==> config.mk <==
export PLATFORM = asap7
export DESIGN_NAME = muldiv_unit
export DESIGN_NICKNAME = d
export VERILOG_FILES = /design/src/rtl/muldiv_unit.sv
export SDC_FILE = /design/constraint.sdc
export NUM_CORES = 1
export LEC_CHECK = 0
export BUFFER_PORTS_ARGS = -buffer_cell BUFx2_ASAP7_75t_R
export CORE_MARGIN = 0.5
export CORE_UTILIZATION = 30
export CORNER = WC
export CTS_BUF_LIST = BUFx8_ASAP7_75t_R
export DETAILED_ROUTE_END_ITERATION = 7
export GPL_TIMING_DRIVEN = 0
export PLACE_DENSITY_LB_ADDON = 0.1
export SYNTH_ARGS = -nofsm -noshare
export SYNTH_HDL_FRONTEND = slang
export SYNTH_SLANG_ARGS = --single-unit
==> constraint.sdc <==
# times in ps, capacitances in fF
create_clock -name CLK -period 1000 [get_ports CLK]
set_clock_uncertainty 10 [all_clocks]
set_input_delay 200 -clock CLK [delete_from_list [all_inputs] [get_ports CLK]]
set_output_delay 200 -clock CLK [all_outputs]
set_load 2 [all_outputs]
==> src/rtl/muldiv_unit.sv <==
// rtl/muldiv_unit.sv - iterative 32-bit multiply/divide unit with architectural HI/LO registers
// Define MULDIV_DIV_EN to build the restoring divider; otherwise divide ops complete as no-ops.
module muldiv_unit (
  input  logic        CLK,
  input  logic        RST,
  input  logic        START,
  input  logic [1:0]  OP,
  input  logic [31:0] A,
  input  logic [31:0] B,
  output logic        BUSY,
  output logic        DONE,
  output logic        DIV0,
  output logic [31:0] HI,
  output logic [31:0] LO
);

  localparam logic [1:0] ST_IDLE = 2'd0;
  localparam logic [1:0] ST_RUN  = 2'd1;
  localparam logic [1:0] ST_FIX  = 2'd2;

  logic [1:0]  state;
  logic [5:0]  cnt;
  logic        is_div;
  logic        neg_lo;
  logic [63:0] acc;
  logic [31:0] opnd;

  logic [31:0] a_mag;
  logic [31:0] b_mag;
  logic [32:0] mul_sum;
  logic [63:0] mul_next;
  logic [63:0] prod_fix;
  logic [63:0] step_next;

  // Signed ops iterate on magnitudes; signs are restored in FIX.
  assign a_mag = (OP[0] && A[31]) ? (32'd0 - A) : A;
  assign b_mag = (OP[0] && B[31]) ? (32'd0 - B) : B;

  // acc holds {partial product, remaining multiplier bits}
  assign mul_sum  = {1'b0, acc[63:32]} + (acc[0] ? {1'b0, opnd} : 33'd0);
  assign mul_next = {mul_sum, acc[31:1]};
  assign prod_fix = neg_lo ? (64'd0 - acc) : acc;

`ifdef MULDIV_DIV_EN
  logic        neg_hi;
  logic        zero_div;
  logic [31:0] a_raw;
  logic [32:0] div_shift;
  logic [32:0] div_diff;
  logic        div_ge;
  logic [63:0] div_next;
  logic [31:0] quo_fix;
  logic [31:0] rem_fix;

  // acc holds {partial remainder, dividend bits shifting out / quotient bits shifting in}
  assign div_shift = {acc[63:32], acc[31]};
  assign div_diff  = div_shift - {1'b0, opnd};
  assign div_ge    = (div_shift >= {1'b0, opnd});
  assign div_next  = {(div_ge ? div_diff[31:0] : div_shift[31:0]), acc[30:0], div_ge};
  assign quo_fix   = neg_lo ? (32'd0 - acc[31:0]) : acc[31:0];
  assign rem_fix   = neg_hi ? (32'd0 - acc[63:32]) : acc[63:32];
  assign step_next = is_div ? div_next : mul_next;
`else
  assign step_next = mul_next;
`endif

  always_ff @(posedge CLK or posedge RST) begin
    if (RST) begin
      state  <= ST_IDLE;
      cnt    <= 6'd0;
      is_div <= 1'b0;
      neg_lo <= 1'b0;
      acc    <= 64'd0;
      opnd   <= 32'd0;
      BUSY   <= 1'b0;
      DONE   <= 1'b0;
      DIV0   <= 1'b0;
      HI     <= 32'd0;
      LO     <= 32'd0;
`ifdef MULDIV_DIV_EN
      neg_hi   <= 1'b0;
      zero_div <= 1'b0;
      a_raw    <= 32'd0;
`endif
    end else begin
      DONE <= 1'b0;
      case (state)
        ST_IDLE: begin
          if (START) begin
            BUSY   <= 1'b1;
            DIV0   <= 1'b0;
            cnt    <= 6'd0;
            is_div <= OP[1];
            neg_lo <= OP[0] & (A[31] ^ B[31]);
            opnd   <= OP[1] ? b_mag : a_mag;
            acc    <= OP[1] ? {32'd0, a_mag} : {32'd0, b_mag};
`ifdef MULDIV_DIV_EN
            neg_hi   <= OP[0] & A[31];
            zero_div <= (B == 32'd0);
            a_raw    <= A;
            state    <= ST_RUN;
`else
            state    <= OP[1] ? ST_FIX : ST_RUN;
`endif
          end
        end
        ST_RUN: begin
          acc <= step_next;
          if (cnt == 6'd31) begin
            state <= ST_FIX;
          end else begin
            cnt <= cnt + 6'd1;
          end
        end
        ST_FIX: begin
          state <= ST_IDLE;
          BUSY  <= 1'b0;
          DONE  <= 1'b1;
          if (!is_div) begin
            HI <= prod_fix[63:32];
            LO <= prod_fix[31:0];
          end
`ifdef MULDIV_DIV_EN
          else if (zero_div) begin
            HI   <= a_raw;
            LO   <= 32'hFFFF_FFFF;
            DIV0 <= 1'b1;
          end else begin
            HI <= rem_fix;
            LO <= quo_fix;
          end
`endif
        end
        default: state <= ST_IDLE;
      endcase
    end
  end

endmodule

=== Word-level counts from Yosys, hierarchy flattened ===
Cells that the tools add are included.

* Reduce and logical (&&, ||, !) cells: 11
* Order comparisons: 0
* Mux-type cells: 18
* Equal/unequal tests: 6
* $mul: 0
* Bitwise operators: 3
* Shift operators: 0
* Divide/modulo/power cells: 0
* Add/sub/neg operators: 5

{| class="wikitable"
|+ Operator list
! cell !! number
|-
| 32-bit 2-to-1 mux || 5
|-
| 64-bit 2-to-1 mux || 2
|-
| 64-bit one-hot mux with 2 select lines || 1
|-
| 1-bit by 32-bit subtractor with 32-bit output, first input constant || 2
|-
| 1-bit by 64-bit subtractor with 64-bit output, first input constant || 1
|-
| 32-bit by 32-bit adder with 33-bit output || 1
|-
| 6-bit 2-to-1 mux || 2
|-
| 6-bit one-hot mux with 2 select lines || 1
|-
| 2-bit AND reduction || 5
|-
| 6-bit by 1-bit adder with 6-bit output, second input constant || 1
|-
| 6-bit by 5-bit equality test with 1-bit output, second input constant || 1
|-
| 2-bit 2-to-1 mux || 3
|-
| 2-bit != test, second input constant || 3
|-
| 2-bit one-hot mux with 2 select lines || 1
|-
| 2-bit nonzero test || 2
|-
| 3-bit AND reduction || 1
|-
| 2-bit by 1-bit equality test with 1-bit output, second input constant || 1
|-
| 2-bit equality test, second input constant || 1
|-
| 1-bit logical AND || 2
|-
| 2-bit logical NOT || 1
|-
| 1-bit 2-to-1 mux || 2
|-
| 1-bit one-hot mux with 2 select lines || 1
|-
| 1-bit bitwise AND || 1
|-
| 1-bit inverter || 1
|-
| 1-bit bitwise XOR || 1
|}

* Bits in writable memories: 0
* Bits in registers: 172
* ROM bits: 0
* Memories kept: 0
* Logic and storage cells: 53
* Output and inout bits: 67
* Bits in latches: 0

=== Depth between registers and ports, before layout ===
Gate-level depths: netlist (run 1).

* Word-level depth: 5
* Gate-level depth with buffers: 17

=== Worst setup path before layout (run 1) ===
No wires, ideal clock.

* Path kind: reg-to-reg
* Start: register acc[0]
* End: register acc[51]
* Cell stages (with the launch flop): 18
* Data arrival time: 865.7 ps
* Path slack: 91.1 ps
* Setup time: 33.3 ps
* Path buffers: 6
* Data required time: 956.7 ps
* Cells stage by stage: DFFASRHQNx1 > BUFx2 > BUFx2 > BUFx2 > BUFx2 > BUFx2 > OR3x1 > INVx1 > FAx1 > NOR3x1 > AO221x1 > AO31x2 > AO21x1 > AO31x2 > AO21x1 > XOR2x2 > AO32x1 > BUFx2

* Word-level cells in the longest chain between the ends: 3

{| class="wikitable"
|+ Ends and longest elaborated chain
! item !! RTL line !! RTL
|-
| from (decl) || 25 || <nowiki>logic [63:0] acc;</nowiki>
|-
| from (signal assigned) || 96 || <nowiki>acc <= OP[1] ? {32'd0, a_mag} : {32'd0, b_mag};</nowiki>
|-
| from (signal assigned) || 108 || <nowiki>acc <= step_next;</nowiki>
|-
| 32-bit 2-to-1 mux || 40 || <nowiki>assign mul_sum = {1'b0, acc[63:32]} + (acc[0] ? {1'b0, opnd} : 33'd0);</nowiki>
|-
| 32-bit by 32-bit adder with 33-bit output || 40 ||
|-
| 64-bit one-hot mux with 2 select lines || 87 || <nowiki>case (state)</nowiki>
|}

No other way between the ends.
A chain may end at the register's enable or synchronous reset.

=== Worst setup path after layout (run 1) ===
Ends and elaborated chain as after synthesis.

==> results_dict.tcl, run 1 <==
set metrics [dict create \
    p_switching_w 0.000349 \
    clkTransAtPathRegs_ps 31 \
    ir_drop_uv 1190 \
    synth_warnings 1 \
    first_global_vias 14300 \
    leakage_nw 2630 \
    drc 0 \
    fin_nets 2010 \
    syn_inst 1616 \
    setup_viol 0 \
    async_flop_share_pct 100 \
    final_cell_area_um2 241 \
    cp-start-kind "register" \
    path_common_cell "BUFx2" \
    cts_tree "done" \
    yosysMostFrequentCell "AO21x1" \
    syn_area_um2 210 \
    drtIter0Drc 333 \
    die_w_um 27.4 \
    grt_overflow 0 \
    firstDrtPassIters 4 \
    antenna_cells 0 \
    combPwrFrac_pct 60.6 \
    portBuffers 133 \
    cts.sinks 172 \
    max_stage_delay_ps 134 \
    post-route-period-util_pct 96.6 \
    grt_setup_unrepaired "no" \
    finalHoldViolCount 0 \
    clock_power_share_pct 15.1 \
    critical_path_buf_inv_count 5 \
    grtUsageTotal_pct 10.2 \
    path_cells "BUFx2, BUFx2, BUFx2, OR3x1, INVx1, FAx1, NOR3x1, AO221x1, AO31x2, AO21x1, AO31x2, AO21x1, XOR2x2, AO32x1, BUFx2" \
    synth_largest_area_cell "DFFASRHQNx1" \
    critPathKind "register to register" \
    synth_cell_types 44 \
    dieArea_um2 753 \
    layout-drive-gt1-share_pct 38.1 \
    synth.top_cell.area_share_pct 31.1 \
    grt_pass1_wl_um 9200 \
    dpl.hpwl_um 5270 \
    critPathRequiredTime_ps 1060 \
    fmax_mhz 1040 \
    grt_max_degree 54 \
    ys_dominant_reg_cell "DFFASRHQNx1" \
    gp_congestion 0.595 \
    cts_setup_buffers 0 \
    cts_buffers 17 \
    run_status "complete, no violations" \
    cp-end-kind "register" \
    tightest_slew_ps 221 \
    avgSynthCellArea_um2 0.130 \
    max-slew-margin-rel_pct 30.9 \
    fp.dieH_um 27.4 \
    routed_wl_um 6440 \
    cts_root_buf "BUFx8" \
    powerDensity_nw_per_um2 3450 \
    hold_class "register to register" \
    p_total_w 0.000833 \
    synth-seq-cells 172 \
    cp_top_family "buffers and inverters" \
    placed_area_um2 235 \
    dp.cells 2166 \
    syn_to_final_growth_pct 15.0 \
    drv_cap 0 \
    wl_per_cell_um 2.93 \
    p_int_w 0.000481 \
    min_period_ps 966 \
    seq_area_frac_synth_pct 31.1 \
    fin_ws_ps 34.1 \
    htreeDepth 4 \
    pre_cts_ws_ps -57.2 \
    core_um2 690 \
    path_max_fanout 28 \
    postRouteAntennaNets 0 \
    vias 16600 \
    rows 97 \
    switching_share_pct 42.0 \
    seq_power_share_pct 24.3 \
    finalSetupTns_ps 0 \
    cp.arrival_ps 1026 \
    layout.cells.non_filler 2196 \
    avgViaCountPerCell 7.58 \
    synth_area_leaders "DFFASRHQNx1 (31%), AO21x1 (7.7%), XNOR2x2 (7.6%)" \
    drv_slew 0 \
    slowest_stage "BUFx2" \
    pin_count 136 \
    clockBufferDepth 2 \
    clk_latency_ps 102 \
    synth_commonest_cells "AO21x1 (184), DFFASRHQNx1 (172), BUFx2 (138)" \
    initial_utilization_pct 30.4 \
]
## layer usage
layer  wire, um  global-route usage [%]  up-vias
M1            -                       -     6069
M2         2940                    26.5     9713
M3         3060                    19.6      768
M4          344                    2.02       86
M5           88                    1.56        4
M6            5                       0        0
M7            0                       0        -
## worst paths after layout
path,cells after the start,start,endpoint,slack (ps)
worst max-delay path,15,acc[0],acc[51],34
worst min-delay path,1,cnt[5],cnt[5],84
worst max register to register,15,acc[0],acc[51],34
worst min register to register,1,cnt[5],cnt[5],84
max in group asynchronous,4,RST,opnd[19],676
min in group asynchronous,2,RST,LO[14],104
## timing repair
action | in CTS | in global routing
hold endpoints to repair | 0 | 0
resized for setup | 0 | 0
hold buffers | 0 | 0
setup endpoints to repair | 10 | 0
## power groups by stage
stage / Sequential [W] / Clock, W / Combinational [W]
6_report: 0.000203 / 0.000126 / 0.000504
5_1_grt: 0.000205 / 0.000134 / 0.000527
4_1_cts: 0.000202 / 0.000129 / 0.000503
3_5_place_dp: 0.000205 / 0 / 0.000503
3_3_place_gp: 0.000206 / 0 / 0.000500
2_1_floorplan: 0.000196 / 0 / 0.000432
## kinds of logic (layout without fill, tap and decap cells)
family                     count (synthesis)  in the layout  share of synthesized area, %
AOI/OAI and AO/OA                        492            492                          26.3
xor gates and xnor gates                 160            160                          12.2
adders and majority gates                 13             13                         0.848
buffers and inverters                    275            441                          7.78
DFF                                      172            172                          31.1
other                                      2            173                        0.0417
and+or+nand+nor                          502            502                          21.7
## cells in the final DEF (no fill, tap or decap), types with 12 or more instances in the layout
cell         instances
MAJx2               12
OA21x2              63
OR3x1               65
BUFx2              269
INVx1              132
BUFx8               17
OR4x1               12
AO221x1             19
DFFASRHQNx1        172
AO21x1             184
AND2x2              83
OR2x2               50
AOI211x1            13
NOR2x1              77
NAND2x1             80
XNOR2x2            100
TIEHIx1            172
XOR2x2              60
OAI21x1             63
AO32x1              37
AND3x1              79
AOI21x1             29
OAI22x1             16
OA211x2             41
AND4x1              28
## sequential cells by signal, indices dropped and copies added, names as in the netlist
name	flops
BUSY	1
HI	32
opnd	32
neg_lo	1
DONE	1
is_div	1
acc	64
cnt	6
state	2
LO	32
## per-stage QoR
stage / utilization, % / hold slack, ps
finish: 35.0 / 83.9
global route: 35.0 / 83.8
CTS: 35.0 / 82.2
detailed placement: 34.1 / 81.6
global placement: 33.9 / 82.2
floorplan: - / 71.0
## layout make-up
type / instances / area (um2)
clock inverters: 15 / 2.97
fillers: 3571 / 449
plain buffers: 140 / 10.4
well taps: 243 / 7.09
repair buffers: 136 / 11.0
inverters: 133 / 5.89
multi-input cells: 1167 / 128
tie cells: 173 / 7.57
flip-flops and latches: 172 / 65.2
clock buffers: 17 / 2.97
Power figures use the tool's default switching activity.
==> inputs of run 2 (changes only) <==
==> constraint.sdc (replaced) <==
# times in ps, capacitances in fF
create_clock -name CLK -period 1020 [get_ports CLK]
set_clock_uncertainty 10 [all_clocks]
set_input_delay 204 -clock CLK [delete_from_list [all_inputs] [get_ports CLK]]
set_output_delay 204 -clock CLK [all_outputs]
set_load 2 [all_outputs]
==> run 2 against run 1 <==
  * Die area unchanged
  * Largest cell class unchanged
  * Combinational power fell by 2%
  * Via count increased by 0.25%
  * Count of clock-buffer cells in the layout is the same
  * Global-route usage about the same
  * Largest power group unchanged
  * Critical endpoint unchanged
  * Fmax down 0.36%
  * Clock power barely moved
==> results_dict.tcl, run 2 (same netlist as run 1, synthesis figures left out) <==
set metrics [dict create \
    final_cell_area_um2 241 \
    vias 16700 \
    critPathKind "register to register" \
    cp.arrival_ps 1030 \
    postRouteAntennaNets 0 \
    multiInputGateArea_um2 128 \
    crit_cells 15 \
    leakage_nw 2630 \
    final_common_cell "BUFx2" \
    path_common_cell "BUFx2" \
    seq_area_um2 65.2 \
    grt_setup_unrepaired "no" \
    fmax_mhz 1030 \
    antenna_cells 0 \
    grtUsagem2_pct 26.5 \
    cts_tree "done" \
    slowest_stage "BUFx2" \
    core_um2 690 \
    dieArea_um2 753 \
    clkTransAtPathRegs_ps 31 \
    pin_count 136 \
    cts_root_buf "BUFx8" \
    top_register "acc" \
    grt_pass1_wl_um 9210 \
    placed_area_um2 235 \
    fillers 3571 \
    cp-end-kind "register" \
    wl_per_cell_um 2.94 \
    powerDensity_nw_per_um2 3390 \
    avgViaCountPerCell 7.60 \
    cts.sinks 172 \
    hold_class "register to register" \
    grt_max_degree 54 \
    first_global_vias 14300 \
    layout.cells.non_filler 2196 \
    timing.hold.ws_ps 83.3 \
    clockBufferDepth 2 \
    grtUsagem3_pct 19.6 \
    grtUsageTotal_pct 10.2 \
    crit_end "acc[51]" \
    drtIter0Drc 356 \
    fin_nets 2010 \
    run_status "complete, no violations" \
    setup_viol 0 \
    cts_buffers 17 \
    clk_latency_ps 103 \
    pre_cts_ws_ps -37.2 \
    startpoint "acc[0]" \
    path_max_fanout 28 \
    syn_to_final_growth_pct 15.0 \
    routed_wl_um 6450 \
    path_cells "BUFx2, BUFx2, BUFx2, OR3x1, INVx1, FAx1, NOR3x1, AO221x1, AO31x2, AO21x1, AO31x2, AO21x1, XOR2x2, AO32x1, BUFx2" \
    die_w_um 27.4 \
    drv_slew 0 \
    fp.dieH_um 27.4 \
    layout-drive-gt1-share_pct 38.1 \
    m4_usage_pct 2.08 \
    top_usage_layer "M2" \
    post-route-period-util_pct 95.0 \
    r2r_setup_slack_ps 51 \
    drv_cap 0 \
    r2r_cells 15 \
    firstDrtPassIters 4 \
    cts_setup_buffers 0 \
    critPathRequiredTime_ps 1080 \
    tightest_slew_ps 223 \
    initial_utilization_pct 30.4 \
    drc 0 \
    r2r-start "acc[0]" \
    grt_overflow 0 \
    largest_register_ff_count 64 \
    fin_ws_ps 50.5 \
    ir_drop_uv 1170 \
    cp_top_family "buffers and inverters" \
    r2r-end "acc[51]" \
    max_stage_delay_ps 136 \
    min_period_ps 969 \
    max-slew-margin-rel_pct 30.2 \
    cp-start-kind "register" \
    portBuffers 133 \
    final_cell_mix "BUFx2 (269), AO21x1 (184), DFFASRHQNx1 (172), TIEHIx1 (172), INVx1 (132)" \
    gp_congestion 0.595 \
    htreeDepth 4 \
    dpl.hpwl_um 5270 \
    dp.cells 2166 \
    ctsResizeCount 0 \
    critical_path_buf_inv_count 5 \
    rows 97 \
    finalHoldViolCount 0 \
]
run 2: cell counts in the layout (fill, tap and decap cells not counted):
Identical to the previous run, type by type.
run 2: cell type report:
class,instances,area share [%]
clock buffers,17,1.23
multi-input cells,1167,53.1
repair buffers,136,4.56
flip-flops and latches,172,27.0
inverters,133,2.44
tie cells,173,3.14
well taps,243,2.94
plain buffers,140,4.29
clock inverters,15,1.23
run 2: stage by stage:
stage	utilization, %	total power (W)	TNS, ps
after floorplan	-	0.000616	0
after global placement	33.9	0.000692	-129
after detailed placement	34.1	0.000694	-119
after CTS	35.0	0.000817	0
after global routing	35.0	0.000849	0
final	35.0	0.000817	0
run 2: repair_timing:
action / 4_1_cts / 5_1_grt
endpoints found under the setup margin: 5 / 4
pin swaps: 0 / 0
hold buffers: 0 / 0
run 2: worst min path at each step:
stage               cells after the start  endpoint  startpoint
global route                            1    cnt[5]      cnt[5]
finish                                  1    cnt[5]      cnt[5]
CTS                                     1    cnt[5]      cnt[5]
detailed placement                      1    cnt[5]      cnt[5]
floorplan                               1      BUSY        BUSY
global placement                        1    cnt[5]      cnt[5]
run 2: power breakdown:
group	total (W)	leakage, nW	switching, W	internal (W)
clock	0.000123	87.3	0.0000701	0.0000531
sequential	0.000199	386	0.0000328	0.000165
combinational	0.000495	2160	0.000240	0.000253
total	0.000817	2630	0.000343	0.000471
run 2: metal layers:
layer	part of all wire [%]	up-vias	routed length, um
M1	-	6069	-
M5	1.4	2	90
M4	5.6	95	360
M6	0	0	0
M7	0	-	0
M2	45	9747	2930
M3	48	769	3070
==> inputs of run 3 (changes only) <==
==> constraint.sdc (replaced) <==
# times in ps, capacitances in fF
create_clock -name CLK -period 1085 [get_ports CLK]
set_clock_uncertainty 10 [all_clocks]
set_input_delay 217 -clock CLK [delete_from_list [all_inputs] [get_ports CLK]]
set_output_delay 217 -clock CLK [all_outputs]
set_load 2 [all_outputs]
==> run 3 against run 2 <==
  * Worst setup slack improved by 13 ps
  * Total power down 5.9%
  * Largest power group unchanged
  * Sequential power shrank 7%
  * Core utilization rose by 0.17 points
  * Final cell count grew 0.14%
  * Via count down 0.62%
  * Critical endpoint unchanged
  * Worst hold slack worse by 0.23 ps
  * First-iteration DRC count is 11% higher
  * Flip-flop and latch count unchanged
==> results_dict.tcl, run 3 (same netlist as run 1, synthesis figures left out) <==
set metrics [dict create \
    cp-end-kind "register" \
    wl_per_cell_um 2.92 \
    clockBufferDepth 2 \
    run_status "complete, no violations" \
    grtUsageTotal_pct 10.2 \
    clkTransAtPathRegs_ps 31 \
    postRouteAntennaNets 0 \
    critPathKind "register to register" \
    timing.hold.ws_ps 83.1 \
    rows 97 \
    routedLengthm2_um 2890 \
    largest_register_ff_count 64 \
    cp_top_family "buffers and inverters" \
    min_period_ps 1021 \
    cp-start-kind "register" \
    powerDensity_nw_per_um2 3170 \
    fin_nets 2013 \
    path_common_cell "BUFx2" \
    vias 16600 \
    ir_drop_uv 946 \
    grt_pass1_wl_um 9230 \
    cts.sinks 172 \
    drv_slew 0 \
    ctsResizeCount 0 \
    post-route-period-util_pct 94.1 \
    antenna_cells 0 \
    cts_setup_buffers 0 \
    final_common_cell "BUFx2" \
    htreeDepth 4 \
    slowest_stage "BUFx2" \
    max-slew-margin-rel_pct 44.3 \
    gp_congestion 0.583 \
    critical_path_buf_inv_count 6 \
    ctsHoldBuffers 0 \
    cts_buffers 17 \
    firstDrtPassIters 4 \
    initial_utilization_pct 30.4 \
    max_stage_delay_ps 112 \
    leakage_nw 2640 \
    finalHoldViolCount 0 \
    core_um2 690 \
    avgViaCountPerCell 7.54 \
    final_cell_area_um2 242 \
    pin_count 136 \
    die_w_um 27.4 \
    syn_to_final_growth_pct 15.5 \
    first_global_vias 14500 \
    layout-drive-gt1-share_pct 38.2 \
    fp.dieH_um 27.4 \
    path_max_fanout 19 \
    portBuffers 133 \
    wl_m4_um 389 \
    placed_area_um2 236 \
    cts_tree "done" \
    clk_latency_ps 103 \
    final_cell_mix "BUFx2 (270), AO21x1 (184), DFFASRHQNx1 (172), TIEHIx1 (172), INVx1 (132)" \
    drc 0 \
    grt_overflow 0 \
    critPathRequiredTime_ps 1146 \
    dr_wl_m3_um 3060 \
    tightest_slew_ps 178 \
    fmax_mhz 979 \
    dieArea_um2 753 \
    pre_cts_ws_ps 29.9 \
    cp.arrival_ps 1083 \
    path_cells "BUFx2, BUFx2, BUFx2, BUFx2, OR3x1, INVx1, FAx1, NOR3x1, AO221x1, AO31x2, AO21x1, AO31x2, AO21x1, XOR2x2, AO32x1, BUFx2" \
    setup_viol 0 \
    drv_cap 0 \
    dpl.hpwl_um 5290 \
    hold_class "register to register" \
    drtIter0Drc 394 \
    cts_root_buf "BUFx8" \
    top_register "acc" \
    grt_setup_unrepaired "no" \
    routed_wl_um 6430 \
    grt_max_degree 38 \
    top_layer "M5" \
    fin_ws_ps 63.6 \
]
[run 3: changes by cell type in the layout (fill, tap and decap cells not counted), sizes merged]
cell     before  now
INV         142  138
BUF         293  296
CKINVDC       6   10
[run 3: layout make-up]
type	instances	area, um2
Sequential cell	172	65.2
Multi-Input combinational cell	1167	128
Clock buffer	17	2.97
Fill cell	3501	448
Timing Repair Buffer	138	11.3
Clock inverter	15	3.79
Tie cell	173	7.57
Tap cell	243	7.09
Buffer	141	10.4
Inverter	133	5.86
[run 3: final timing paths]
kind                            startpoint  endpoint  slack (ps)  cells after the start
worst max-delay path                acc[0]   acc[51]          64                     16
worst min-delay path                cnt[5]    cnt[5]          83                      1
worst max register to register      acc[0]   acc[51]          64                     16
worst min register to register      cnt[5]    cnt[5]          83                      1
max in group asynchronous              RST  opnd[24]         697                      6
min in group asynchronous              RST     LO[6]         118                      2
[run 3: per-stage QoR]
step	utilization (%)	cells	total power (W)	setup TNS (ps)
finish	35.1	2199	0.000769	0
global route	35.1	2199	0.000800	0
CTS	35.1	2200	0.000770	0
detailed placement	34.1	2168	0.000653	0
global placement	33.9	2163	0.000652	-49910
floorplan	-	1787	0.000580	0
[run 3: worst register-to-register path: stages, from the launching register on]
cell,delay [ps]
DFFASRHQNx1,83
BUFx2,53
BUFx2,68
BUFx2,78
BUFx2,113
OR3x1,58
INVx1,22
FAx1,82
NOR3x1,52
AO221x1,65
AO31x2,40
AO21x1,60
AO31x2,53
AO21x1,39
XOR2x2,51
AO32x1,36
BUFx2,28
[run 3: per-layer routing]
layer	up-vias	global-route usage [%]
M1	6075	-
M2	9617	26.1
M3	795	19.9
M4	91	2.31
M5	0	1.51
M6	0	0
M7	-	0
[run 3: power breakdown]
| part | internal (W) | switching (W) | leakage (nW) |
|---|---|---|---|
| clock | 0.0000501 | 0.0000669 | 86.6 |
| sequential | 0.000156 | 0.0000305 | 386 |
| combinational | 0.000238 | 0.000226 | 2160 |
| total | 0.000443 | 0.000323 | 2640 |
